### config.mk
export PLATFORM = ihp-sg13g2
export DESIGN_NAME = led_pattern_sequencer
export DESIGN_NICKNAME = d
export VERILOG_FILES = /design/src/rtl/led_seq_pkg.sv /design/src/rtl/led_tick_gen.sv /design/src/rtl/led_pattern_sequencer.sv
export SDC_FILE = /design/constraint.sdc
export NUM_CORES = 1
export LEC_CHECK = 0
export ABC_CLOCK_PERIOD_IN_PS = 1900
export BUFFER_PORTS_ARGS = -buffer_cell sg13g2_buf_4
export CAP_MARGIN = 10
export CORE_UTILIZATION = 50
export DETAILED_ROUTE_END_ITERATION = 10
export GPL_TIMING_DRIVEN = 0
export PLACE_DENSITY = 0.79
export SYNTH_ARGS = -nofsm -noshare
export SYNTH_HDL_FRONTEND = slang
export SYNTH_SLANG_ARGS = --single-unit
### constraint.sdc
create_clock -name clk -period 1.9 [get_ports clk]
set_input_delay 0.38 -clock clk [delete_from_list [all_inputs] [get_ports clk]]
set_output_delay 0.38 -clock clk [all_outputs]
set_load 0.01 [all_outputs]
### src/rtl/led_seq_pkg.sv
`default_nettype none
// ============================================================================
// Module   : led_seq_pkg
// Purpose  : Shared types and constants for the LED pattern sequencer:
//            display-mode encoding, per-mode seed patterns and a seed lookup.
// Revision : 1.0 - initial release
// ============================================================================
package led_seq_pkg;

    typedef enum logic [1:0] {
        MODE_OFF    = 2'd0,
        MODE_SHIFT  = 2'd1,
        MODE_BOUNCE = 2'd2,
        MODE_BLINK  = 2'd3
    } mode_t;

    localparam logic [15:0] SEED_SHIFT  = 16'h0001;
    localparam logic [15:0] SEED_BOUNCE = 16'h0001;
    localparam logic [15:0] SEED_BLINK  = 16'hFFFF;

    // Pattern loaded into the LED register when a mode is applied.
    function automatic logic [15:0] seed_of(input mode_t m);
        logic [15:0] s;
        case (m)
            MODE_SHIFT:  s = SEED_SHIFT;
            MODE_BOUNCE: s = SEED_BOUNCE;
            MODE_BLINK:  s = SEED_BLINK;
            default:     s = 16'h0000;
        endcase
        return s;
    endfunction

endpackage : led_seq_pkg
`default_nettype wire

### src/rtl/led_tick_gen.sv
`default_nettype none
// ============================================================================
// Module   : led_tick_gen
// Purpose  : Step prescaler. Counts 0..TICK_CYCLES-1 and raises a registered
//            one-cycle tick while the count sits at TICK_CYCLES-1.
// Ports    : clk   - system clock
//            rst_n - asynchronous active-low reset
//            hold  - freeze the count, suppress tick
//            clear - restart the count from 0 (wins over hold)
//            tick  - one-cycle step pulse
// Revision : 1.0 - initial release
// ============================================================================
module led_tick_gen #(
    parameter  int TICK_CYCLES = 100_000_000,
    localparam int CNT_W       = $clog2(TICK_CYCLES)
) (
    input  logic clk,
    input  logic rst_n,
    input  logic hold,
    input  logic clear,
    output logic tick
);

    localparam logic [CNT_W-1:0] LAST = CNT_W'(TICK_CYCLES - 1);

    logic [CNT_W-1:0] count_q, count_d;
    logic             tick_q,  tick_d;

    always_comb begin
        count_d = count_q;
        tick_d  = 1'b0;
        if (clear) begin
            count_d = '0;
        end else if (hold) begin
            count_d = count_q;
        end else if (count_q == LAST) begin
            // A hold that started while the count was at LAST swallowed the
            // tick; issue it now instead of wrapping, so no step is lost.
            if (tick_q) begin
                count_d = '0;
            end else begin
                tick_d  = 1'b1;
            end
        end else begin
            count_d = count_q + CNT_W'(1);
            tick_d  = (count_d == LAST);
        end
    end

    always_ff @(posedge clk or negedge rst_n) begin
        if (!rst_n) begin
            count_q <= '0;
            tick_q  <= 1'b0;
        end else begin
            count_q <= count_d;
            tick_q  <= tick_d;
        end
    end

    assign tick = tick_q;

endmodule : led_tick_gen
`default_nettype wire

### src/rtl/led_pattern_sequencer.sv
`default_nettype none
// ============================================================================
// Module   : led_pattern_sequencer
// Purpose  : Drives a 16-LED bank through OFF / SHIFT / BOUNCE / BLINK
//            patterns. Mode requests arrive over valid/ready and are applied
//            on step boundaries (immediately when OFF or paused).
// Ports    : clk, rst_n (async active-low)
//            mode_req_valid / mode_req / mode_req_ready - mode request handshake
//            pause  - freeze prescaler and pattern
//            mode   - currently applied mode
//            tick   - one-cycle pulse per pattern step
//            LED    - LED drive, bit 0 rightmost
//            brightness - 4-bit PWM duty (only with LED_PWM_EN)
// Config   : `define LED_PWM_EN adds brightness input and PWM gating of LED.
// Revision : 1.0 - initial release
// ============================================================================
module led_pattern_sequencer
    import led_seq_pkg::*;
#(
    parameter int TICK_CYCLES = 100_000_000
) (
    input  logic        clk,
    input  logic        rst_n,
    input  logic        mode_req_valid,
    input  logic [1:0]  mode_req,
    output logic        mode_req_ready,
    input  logic        pause,
`ifdef LED_PWM_EN
    input  logic [3:0]  brightness,
`endif
    output logic [1:0]  mode,
    output logic        tick,
    output logic [15:0] LED
);

    mode_t       mode_q,     mode_d;
    mode_t       pend_mode_q, pend_mode_d;
    logic        pending_q,  pending_d;
    logic [15:0] led_q,      led_d;
    logic        dir_up_q,   dir_up_d;

    logic        w_tick;
    logic        w_accept;
    logic        w_apply;
    logic        w_step;

    led_tick_gen #(
        .TICK_CYCLES (TICK_CYCLES)
    ) u_tick_gen (
        .clk   (clk),
        .rst_n (rst_n),
        .hold  (pause),
        .clear (w_apply),
        .tick  (w_tick)
    );

    // A request accepted in a tick cycle is only pending from the next
    // cycle on, so it naturally waits for the following tick.
    assign w_accept = mode_req_valid && !pending_q;
    assign w_apply  = pending_q && (w_tick || pause || (mode_q == MODE_OFF));
    assign w_step   = w_tick && !pause;

    always_comb begin
        mode_d      = mode_q;
        pend_mode_d = pend_mode_q;
        pending_d   = pending_q;
        led_d       = led_q;
        dir_up_d    = dir_up_q;

        if (w_accept) begin
            pending_d   = 1'b1;
            pend_mode_d = mode_t'(mode_req);
        end

        if (w_apply) begin
            mode_d    = pend_mode_q;
            led_d     = seed_of(pend_mode_q);
            dir_up_d  = 1'b1;
            pending_d = 1'b0;
        end else if (w_step) begin
            case (mode_q)
                MODE_SHIFT:  led_d = {led_q[14:0], led_q[15]};
                MODE_BOUNCE: begin
                    led_d = dir_up_q ? (led_q << 1) : (led_q >> 1);
                    // Flip at the ends so the next step heads back inward.
                    if (led_d == 16'h8000) begin
                        dir_up_d = 1'b0;
                    end else if (led_d == 16'h0001) begin
                        dir_up_d = 1'b1;
                    end
                end
                MODE_BLINK:  led_d = ~led_q;
                default:     led_d = 16'h0000;
            endcase
        end
    end

    always_ff @(posedge clk or negedge rst_n) begin
        if (!rst_n) begin
            mode_q      <= MODE_OFF;
            pend_mode_q <= MODE_OFF;
            pending_q   <= 1'b0;
            led_q       <= 16'h0000;
            dir_up_q    <= 1'b1;
        end else begin
            mode_q      <= mode_d;
            pend_mode_q <= pend_mode_d;
            pending_q   <= pending_d;
            led_q       <= led_d;
            dir_up_q    <= dir_up_d;
        end
    end

    assign mode_req_ready = !pending_q;
    assign mode           = mode_q;
    assign tick           = w_tick;

`ifdef LED_PWM_EN
    logic [3:0] pwm_cnt_q, pwm_cnt_d;

    always_comb begin
        pwm_cnt_d = pwm_cnt_q + 4'd1;
    end

    always_ff @(posedge clk or negedge rst_n) begin
        if (!rst_n) begin
            pwm_cnt_q <= 4'd0;
        end else begin
            pwm_cnt_q <= pwm_cnt_d;
        end
    end

    assign LED = led_q & {16{pwm_cnt_q < brightness}};
`else
    assign LED = led_q;
`endif

endmodule : led_pattern_sequencer
`default_nettype wire

; ---- Word level (Yosys, flattened, before mapping)
; Index checks and enable logic that the tools add are counted.
; Widths: inputs -> output; s select.
[word_totals]
reg_bits = 50
in_bits = 6
out_inout_bits = 20
word_cells = 56
[classes]
add_sub_neg = 1
n_eq_ne = 12
muxes = 20
bitwise_logic = 1
n_reduce_logical = 15
[op_table]
columns = operator, n
row1 = $mux 27, 4
row2 = $eq 27x27->1 const B, 2
row3 = $mux 16, 3
row4 = $pmux 16 s3, 1
row5 = $pmux 16 s2, 1
row6 = $add 27x1->27 const B, 1
row7 = $eq 16x1->1 const B, 1
row8 = $eq 16x16->1 const B, 1
row9 = $not 16->16, 1
row10 = $mux 1, 11
row11 = $eq 2x2->1 const B, 4
row12 = $reduce_bool 2->1, 3
row13 = $eq 2x1->1 const B, 2
row14 = $logic_and 1x1->1, 3
row15 = $ne 3x1->1 const B, 1
row16 = $reduce_and 3->1, 1
row17 = $reduce_bool 3->1, 1
row18 = $logic_not 1->1, 2
row19 = $logic_not 2->1, 1
row20 = $logic_or 1x1->1, 2
row21 = $ne 2x1->1 const B, 1
row22 = $reduce_and 2->1, 1
row23 = $reduce_or 2->1, 1

; ---- Longest topological paths before layout
; Gate-level depths: netlist (run 1).
[depth]
ltp_word = 7
ltp_mapped = 10
depth_no_buf = 5

; ---- By module
; Synthesis (run 1) repeated with hierarchy kept, for this count alone.
[hier_totals]
hier_cells = 386
hier_area_um2 = 6190.1
[by_module_without_submodules]
columns = module, instances, cells_per_inst, area_each_um2, seq_area_each_um2
row1 = led_tick_gen, 1, 216, 3425.6, 1371.7
row2 = led_pattern_sequencer, 1, 170, 2764.5, 1077.8

; ---- Worst setup path before layout (run 1)
; OpenSTA, ideal clock, no wires.
[synth_path]
path_kind = input to register
startpoint = input pause
endpoint = register led_q[10], in the netlist LED[10]
setup_ns = 0.129
arrival_time_ns = 1.283
required_ns = 1.771
setup_slack_ns = 0.487
cell_stages = 9
n_path_buf = 5
cell_sequence = buf_1 -> or3_1 -> buf_1 -> and2_1 -> buf_2 -> a21o_1 -> buf_2 -> buf_2 -> o21ai_1
[synth_between]
elab_chain_cells = 4
elab_cells_between_ends = 7
cone_classes = mux (1) / reduce/logical (6)
[synth_rtl]
columns = element, line
row1 = "start, declared", led_pattern_sequencer.sv:27  ; input logic pause,
row2 = $logic_or 1x1->1 (2 in a row), led_pattern_sequencer.sv:60  ; assign w_apply = pending_q && (w_tick || pause || (mode_q == MODE_OFF));
row3 = $logic_and 1x1->1, led_pattern_sequencer.sv:60
row4 = $mux 16 / $reduce_bool 2->1 (equally long branches), n/a
row5 = "end signal, assigned", led_pattern_sequencer.sv:109  ; led_q <= led_d;
row6 = "end, declared", led_pattern_sequencer.sv:39  ; logic [15:0] led_q, led_d;
; Several ways; a longest one is shown, not always the timed one.
; A chain may end at the register's enable or synchronous reset.

; ---- Worst setup path after layout (run 1)
[layout_path]
startpoint = register u_tick_gen.count_q[2]
endpoint = register u_tick_gen.count_q[25]
[layout_between]
elab_chain_cells = 4
elab_cells_between_ends = 7
cone_classes = add/sub (1) / eq/ne (2) / mux (3) / reduce/logical (1)
[layout_rtl]
columns = element, line
row1 = "start, declared", led_tick_gen.sv:26  ; logic [CNT_W-1:0] count_q, count_d;
row2 = "start signal, assigned", led_tick_gen.sv:55  ; count_q <= count_d;
row3 = $add 27x1->27 / $eq 27x27->1 (equally long branches), "led_tick_gen.sv:45, led_tick_gen.sv:36"
row4 = $mux 27, led_tick_gen.sv:36  ; end else if (count_q == LAST) begin
row5 = $mux 27, led_tick_gen.sv:34  ; end else if (hold) begin
row6 = $mux 27, led_tick_gen.sv:32  ; if (clear) begin
; Several ways; a longest one is shown, not always the timed one. The select of a mux whose other input is x is not followed.

==> results.toml, run 1 <==
[drt]
drc = 0
top_layer = "Metal5"
wl_metal2_mm = 6.92
metal3_length_mm = 5.83
antenna_left = 0
route.metal4.wl_um = 841
vias = 3574
wl_mm = 13.6
first_iter_violations = 332
avgRoutedWirePerCell_um = 26.9
viasPerCell = 7.06
dr.pass1.iters = 4

[finish]
ff_latch_area_um2 = 2450
fillers = 696
layout_common_cells = "66 x buf_1, 50 x dfrbpq_1, 43 x nor2_1"
drive_gt1_frac = 0.109
finish.utilization = 0.582
syn2layout_area_growth_pct = 12.5
multi_input_area_um2 = 3350
n_antenna_cell = 0
final_common_cell = "buf_1"
nets = 508

[power]
power_frac_clock = 0.111
irDropWorstVdd_v = 0.0108
p_per_area_nw_per_um2 = 554
swShare = 0.332
p_seq_frac = 0.493
combPwrFrac = 0.397
p_sw_mw = 1.32
p_int_mw = 2.65
power_leakage_nw = 350

[die]
io_pins = 26
die-width_um = 148
row_count = 29
die_y_um = 148
tap_cells = 0
dieArea_um2 = 21900
start_util = 0.517
core_um2 = 12300

[clock_tree]
htreeDepth = 3
cts_buffer_depth = 2
clkTransAtPathRegs_ns = 0.05
cts-root-buf = "buf_4"
cts_tree = "done"
insertion_delay_ns = 0.24
clkSinkCount = 50
cts_hold_buffers = 0
numCtsBuffers = 9

[yosys]
synth.cell_area_um2 = 6370
synth_area_leader_cell = "dfrbpq_1"
avgSynthCellArea_um2 = 14.8
ys_types = 29
synth_seq_cells = 50
ys_seq_area_frac = 0.385
synth-main-ff-cell = "dfrbpq_1"
yosys_warnings = 1
synthCells = 429
syn_nets = 435
synth_top_area_share = 0.385
synthTopCellsByArea = "dfrbpq_1 38%, mux2_1 9.1%, a221oi_1 5.9%"

[sta]
rsz0062_at_grt = "no"
finalClockSkew_ns = 0.00887
post-route-period-util = 0.953
hold_viol = 0
slew_headroom = 0.874
final-setup-viol-count = 0
tightestPinTransition_ns = 0.316
fanout_violations = 0
fin_setup_tns_ns = 0
period_minus_slack_ns = 1.81
fmax_ghz = 0.552
whs_ns = 0.324
slew_violations = 0

[global_route]
antenna_found_initial = 0
grt_pass1_vias = 3423
grt_pass1_wl_mm = 22.1
grt_max_degree = 9
grt_usage = 0.0873
grt-ovfl-total = 0

[placement]
io_buffer_count = 24
hpwl_mm = 10.4
gp_congestion = 0.444

[setup_path]
end_kind = "register"
critPathLaunchType = "register"
critPathBufInv = 3
critPathMaxStageDelay_ns = 0.24
crit_slowest_cell = "dfrbpq_1"
critPathMaxFanout = 8
required_ns = 2.03
worstPathCellList = "and4_1 > buf_2 > and4_1 > buf_2 > buf_1 > nand4_1 > nor4_1 > mux2_1"
arrival_ns = 1.94
path_delay_family = "simple AND/OR/NAND/NOR gates"
critPathKind = "register to register"

[status]
status = "completed"

[job]
cap_violations = 0

[hold_path]
hp-class = "register to register"
power by group through the flow:
| stage | combinational (mW) | sequential [mW] | clock, mW |
|---|---|---|---|
| final | 1.58 | 1.96 | 0.439 |
| after global routing | 1.75 | 1.99 | 0.485 |
| after CTS | 1.57 | 1.95 | 0.447 |
| after detailed placement | 1.56 | 1.97 | 0 |
| after global placement | 1.43 | 1.97 | 0 |
| after floorplan | 0.952 | 1.95 | 0 |
repair_timing:
action / CTS / global route
endpoints found under the setup margin: 0 / 14
gates resized for setup: 0 / 4
setup buffers: 0 / 2
cell usage after synthesis, drive strengths merged (3+ instances only):
library cell,number
and2,9
a21o,5
and4,9
dfrbpq,50
inv,24
or3,11
a21oi,26
nand2,30
nor3,15
nor4,23
buf,47
or2,3
or4,7
nand4,14
nor2,43
o21ai,27
nor2b,11
nand3,10
a221oi,26
mux2,32
area by class of cell:
type / instances / area share
multi-input combinational: 308 / 0.468
buffer: 47 / 0.0605
clock buffer: 9 / 0.0182
inverter: 24 / 0.0182
clock inverter: 6 / 0.00456
sequential: 50 / 0.342
timing repair buffer: 62 / 0.0881
worst reg2reg max path, stage delays in order, from the launching register on:
cell	delay (ns)
dfrbpq_1	0.24
and4_1	0.18
buf_2	0.11
and4_1	0.21
buf_2	0.12
buf_1	0.18
nand4_1	0.24
nor4_1	0.21
mux2_1	0.21
state kept, by name, summed over array words and instances (netlist names):
name,count
LED,16
u_tick_gen.count_q,27
dir_up_q,1
pend_mode_q,2
u_tick_gen.tick,1
mode,2
pending_q,1
final timing paths:
kind / from / cells after the start / slack [ns] / endpoint
max in group asynchronous: rst_n / 4 / 0.76 / mode[0]$_DFFE_PN0P_
setup / recovery: u_tick_gen.count_q[2]$_DFFE_PN0P_ / 8 / 0.09 / u_tick_gen.count_q[25]$_DFFE_PN0P_
setup reg to reg: u_tick_gen.count_q[2]$_DFFE_PN0P_ / 8 / 0.09 / u_tick_gen.count_q[25]$_DFFE_PN0P_
min in group asynchronous: rst_n / 2 / 0.47 / u_tick_gen.count_q[22]$_DFFE_PN0P_
hold / removal: u_tick_gen.count_q[16]$_DFFE_PN0P_ / 2 / 0.32 / u_tick_gen.count_q[16]$_DFFE_PN0P_
hold reg to reg: u_tick_gen.count_q[16]$_DFFE_PN0P_ / 2 / 0.32 / u_tick_gen.count_q[16]$_DFFE_PN0P_
through the flow:
step	area, um^2	setup slack (ns)	instances	total power [mW]
final	7160	0.0884	506	3.97
after global routing	7160	0.0176	506	4.22
after CTS	7140	0.0246	504	3.97
after detailed placement	6980	-0.129	489	3.54
after global placement	6720	0.248	453	3.40
after floorplan	6370	0.487	429	2.90
logic make-up after synthesis:
family,Yosys count,synth area share
AOI/OAI and AO/OA,86,0.148
xor gates and xnor gates,1,0.00228
buffers and inverters,71,0.0886
DFF,50,0.385
muxes,32,0.0912
and+or+nand+nor,189,0.285
metal layers:
metal	track usage	up-vias
Metal4	0.00423	6
Metal3	0.129	178
Metal2	0.228	1641
Metal5	0	-
Metal1	-	1749
Power figures use the tool's default switching activity.
==> inputs of run 2 (changes only) <==
PLACE_DENSITY = 0.73   (was 0.79)
==> results.toml, run 2 (same netlist as run 1, synthesis figures left out) <==
[power]
irDropWorstVdd_v = 0.00610
power_leakage_nw = 352
power_mw = 3.99
p_per_area_nw_per_um2 = 556

[global_route]
metal3_usage = 0.131
grt_pass1_wl_mm = 22.6
grt_max_degree = 9
use_metal2 = 0.239
grt_pass1_vias = 3425
grt_use_metal4 = 0.00169
grt-busiest-layer = "Metal2"
antenna_found_initial = 0
grt-ovfl-total = 0
grt_usage = 0.0898

[drt]
wl_mm = 14.0
antenna_left = 0
vias = 3549
dr.pass1.iters = 4
drc = 0
viasPerCell = 6.99
avgRoutedWirePerCell_um = 27.5
first_iter_violations = 321

[setup_path]
crit_slowest_cell = "or4_1"
critPathMaxFanout = 8
arrival_ns = 1.92
critPathLaunchType = "register"
r2r-start = "u_tick_gen.count_q[21]$_DFFE_PN0P_"
end_kind = "register"
required_ns = 2.02
r2r.worst_path.cells = 11
r2r_slack_ns = 0.10
path_delay_family = "simple AND/OR/NAND/NOR gates"
worstSetupStartpoint = "u_tick_gen.count_q[21]$_DFFE_PN0P_"
critPathBufInv = 6
r2r-end = "u_tick_gen.count_q[26]$_DFFE_PN0P_"
critPathKind = "register to register"
worstPathCellList = "buf_8 > nand4_1 > or4_1 > buf_4 > nor4_2 > buf_4 > buf_2 > buf_8 > buf_1 > nor3_1 > or3_1"
critPathMaxStageDelay_ns = 0.23

[finish]
nets = 510
instances_no_fill = 508
top_register = "u_tick_gen.count_q"
syn2layout_area_growth_pct = 12.7
ff_latch_area_um2 = 2450
largest_register_ffs = 27
layout_common_cells = "68 x buf_1, 50 x dfrbpq_1, 43 x nor2_1"
n_antenna_cell = 0
multi_input_area_um2 = 3350
fillers = 689
final_common_cell = "buf_1"
drive_gt1_frac = 0.108

[die]
tap_cells = 0
start_util = 0.517
dieArea_um2 = 21900
row_count = 29
core_um2 = 12300
die_y_um = 148
die-width_um = 148
io_pins = 26

[sta]
final-setup-viol-count = 0
slew_headroom = 0.856
period_minus_slack_ns = 1.80
rsz0062_at_grt = "no"
hold_viol = 0
slew_violations = 0
tightestPinTransition_ns = 0.362
whs_ns = 0.325
fmax_ghz = 0.557
post-route-period-util = 0.946
setup_ws_ns = 0.103
fanout_violations = 0
finalClockSkew_ns = 0.0103

[job]
cap_violations = 0

[clock_tree]
cts_buffer_depth = 2
cts_hold_buffers = 0
insertion_delay_ns = 0.24
htreeDepth = 3
numCtsBuffers = 9
cts_tree = "done"
clkTransAtPathRegs_ns = 0.05
clkSinkCount = 50
cts-root-buf = "buf_4"

[placement]
place_ws_ns = -0.136
dp.cells = 490
io_buffer_count = 24
gp_congestion = 0.475
hpwl_mm = 10.4

[hold_path]
min_from = "pend_mode_q[0]$_DFFE_PN0P_"
whs_path_depth = 2
hp-class = "register to register"
holdPathEnd = "mode[0]$_DFFE_PN0P_"

[status]
status = "completed"
## run 2: changes by cell type in the layout (fill, tap and decap cells not counted), sizes merged
cell and change:
buf +2
## run 2: power breakdown
group          internal, mW  switching, mW  total, mW
Combinational         0.698          0.897       1.59
Clock                 0.185          0.256      0.441
Sequential             1.77          0.185       1.96
## run 2: layout make-up
class	instances	share of cell area
Multi-Input combinational cell	308	0.467
Buffer	47	0.0604
Inverter	24	0.0182
Sequential cell	50	0.341
Timing Repair Buffer	64	0.0900
Clock buffer	9	0.0182
Clock inverter	6	0.00455
## run 2: worst min-delay path, delay by kind of cell (launching register included)
family,cells,cell delay [ns]
flip-flops,1,0.21
AND/OR/NAND/NOR,1,0.04
AO/OA/AOI/OAI,1,0.04
## run 2: per-layer routing
| layer | routed length [um] | vias up |
|---|---|---|
| Metal1 | - | 1745 |
| Metal2 | 7180 | 1675 |
| Metal3 | 5960 | 127 |
| Metal4 | 824 | 2 |
| Metal5 | 22 | - |
## run 2: stage by stage
stage	cell area [um^2]	TNS [ns]	util
final	7180	0	0.583
after global routing	7180	0	0.583
after CTS	7150	0	0.581
after detailed placement	6990	-0.972	0.567
after global placement	6720	0	0.546
after floorplan	6370	0	-
## run 2: how the worst max path moves through the flow
stage	depth (start not counted)	slack, ns	to
6_report	11	0.10	u_tick_gen.count_q[26]$_DFFE_PN0P_
5_1_grt	11	0.03	u_tick_gen.count_q[26]$_DFFE_PN0P_
4_1_cts	13	0.01	LED[2]$_DFFE_PN0P_
3_5_place_dp	12	-0.14	LED[14]$_DFFE_PN0P_
3_3_place_gp	9	0.21	LED[2]$_DFFE_PN0P_
2_1_floorplan	9	0.49	LED[10]$_DFFE_PN0P_
## run 2: repair_timing
action / in CTS / in global routing
setup buffers: 0 / 3
endpoints found under the setup margin: 0 / 15
gates resized for setup: 0 / 4
==> inputs of run 3 (changes only) <==
CTS_BUF_LIST = sg13g2_buf_16   (was default)
==> results.toml, run 3 (same netlist as run 1, synthesis figures left out) <==
[placement]
hpwl_mm = 10.4
dpl_cell_area_um2 = 6990
dp.cells = 490
io_buffer_count = 24
gp_congestion = 0.475
place_ws_ns = -0.136

[finish]
final_common_cell = "buf_1"
largest_register_ffs = 27
layout_common_cells = "69 x buf_1, 50 x dfrbpq_1, 43 x nor2_1"
drive_gt1_frac = 0.106
syn2layout_area_growth_pct = 17.0
n_antenna_cell = 0
finish.utilization = 0.605
instances_no_fill = 508
nets = 510
top_register = "u_tick_gen.count_q"
stdcell_area_um2 = 7450
fillers = 656

[global_route]
grt_use_metal4 = 0
use_metal2 = 0.234
metal3_usage = 0.132
antenna_found_initial = 0
grt_max_degree = 9
grt_usage = 0.0884
grt-ovfl-total = 0
grt-busiest-layer = "Metal2"
grt_pass1_wl_mm = 22.5
grt_pass1_vias = 3409

[setup_path]
worstPathCellList = "buf_1 > buf_1 > or3_1 > buf_1 > a21oi_1 > buf_2 > buf_2 > a21o_1 > buf_2 > buf_2 > buf_2 > o21ai_1"
arrival_ns = 1.83
critPathMaxStageDelay_ns = 0.21
critPathKind = "input pin to register"
r2r_slack_ns = 0.11
critPathLaunchType = "input pin"
critPathBufInv = 8
crit_slowest_cell = "buf_1"
path_delay_family = "buffers and inverters"
cp_common_cell = "buf_2"
required_ns = 1.92
end_kind = "register"
critPathMaxFanout = 8

[power]
power_mw = 4.60
irDropWorstVdd_v = 0.0113
power_leakage_nw = 346
p_per_area_nw_per_um2 = 616

[sta]
setup_ws_ns = 0.0970
hold_viol = 0
finalClockSkew_ns = 0.00159
fanout_violations = 0
final-setup-viol-count = 0
post-route-period-util = 0.949
slew_violations = 0
slew_headroom = 0.865
tightestPinTransition_ns = 0.339
fmax_ghz = 0.555
rsz0062_at_grt = "no"
period_minus_slack_ns = 1.80

[clock_tree]
clkSinkCount = 50
htreeDepth = 3
cts_tree = "done"
cts_buffer_depth = 2
cts-root-buf = "buf_16"
clkTransAtPathRegs_ns = 0.02
insertion_delay_ns = 0.16
numCtsBuffers = 9

[status]
status = "completed"

[drt]
wl_mm = 13.8
avgRoutedWirePerCell_um = 27.2
drc = 0
antenna_left = 0
first_iter_violations = 297
viasPerCell = 7.13
dr.pass1.iters = 4
vias = 3621

[die]
row_count = 29
start_util = 0.517
dieArea_um2 = 21900
io_pins = 26
core_um2 = 12300
tap_cells = 0
die_y_um = 148
die-width_um = 148

[job]
cap_violations = 0

[hold_path]
hp-class = "register to register"
-- run 3: cell count changes in the layout (fill, tap and decap cells not counted) --
cell,change
buf_16,+9
buf_2,-1
buf_4,-9
buf_1,+1
-- run 3: routing by layer --
layer / wire length [um] / up-vias
Metal1: - / 1752
Metal2: 7040 / 1709
Metal3: 5970 / 154
Metal4: 735 / 6
Metal5: 53 / -
-- run 3: repair_timing --
item                                   CTS  global route
endpoints found under the hold margin    0             0
resized for setup                        0             3
setup endpoints to repair                0            13
setup buffers                            0             3
hold buffers                             0             0
-- run 3: report_power, final --
group / internal [mW] / switching, mW
Clock: 0.698 / 0.330
Combinational: 0.696 / 0.901
Sequential: 1.78 / 0.188
-- run 3: metrics by stage --
stage	TNS, ns	hold slack [ns]
floorplan	0	0.282
global placement	0	0.304
detailed placement	-0.972	0.312
CTS	0	0.319
global route	0	0.333
finish	0	0.319
-- run 3: worst register-to-register path: cells and delay by family, from the launching register on --
family / cells / stage delay, ns
and+or+nand+nor: 5 / 0.77
DFF: 1 / 0.18
buffers and inverters: 6 / 0.71
-- run 3: path summary, 6_finish.rpt --
check                                              startpoint                                  to  cells past startpoint
setup / recovery                                        pause                  LED[2]$_DFFE_PN0P_                     12
hold / removal                     pend_mode_q[0]$_DFFE_PN0P_                 mode[0]$_DFFE_PN0P_                      2
setup reg to reg           u_tick_gen.count_q[21]$_DFFE_PN0P_  u_tick_gen.count_q[26]$_DFFE_PN0P_                     11
hold reg to reg                    pend_mode_q[0]$_DFFE_PN0P_                 mode[0]$_DFFE_PN0P_                      2
max in group asynchronous                               rst_n                 LED[11]$_DFFE_PN0P_                      4
min in group asynchronous                               rst_n  u_tick_gen.count_q[25]$_DFFE_PN0P_                      2
-- run 3: layout make-up --
cell class | count | area (um^2) | share of cell area
multi-input cells | 308 | 3350 | 0.450
flip-flops and latches | 50 | 2450 | 0.329
repair buffers | 64 | 644 | 0.0864
plain buffers | 47 | 434 | 0.0582
clock buffers | 9 | 408 | 0.0548
inverters | 24 | 131 | 0.0175
clock inverters | 6 | 32.7 | 0.00438
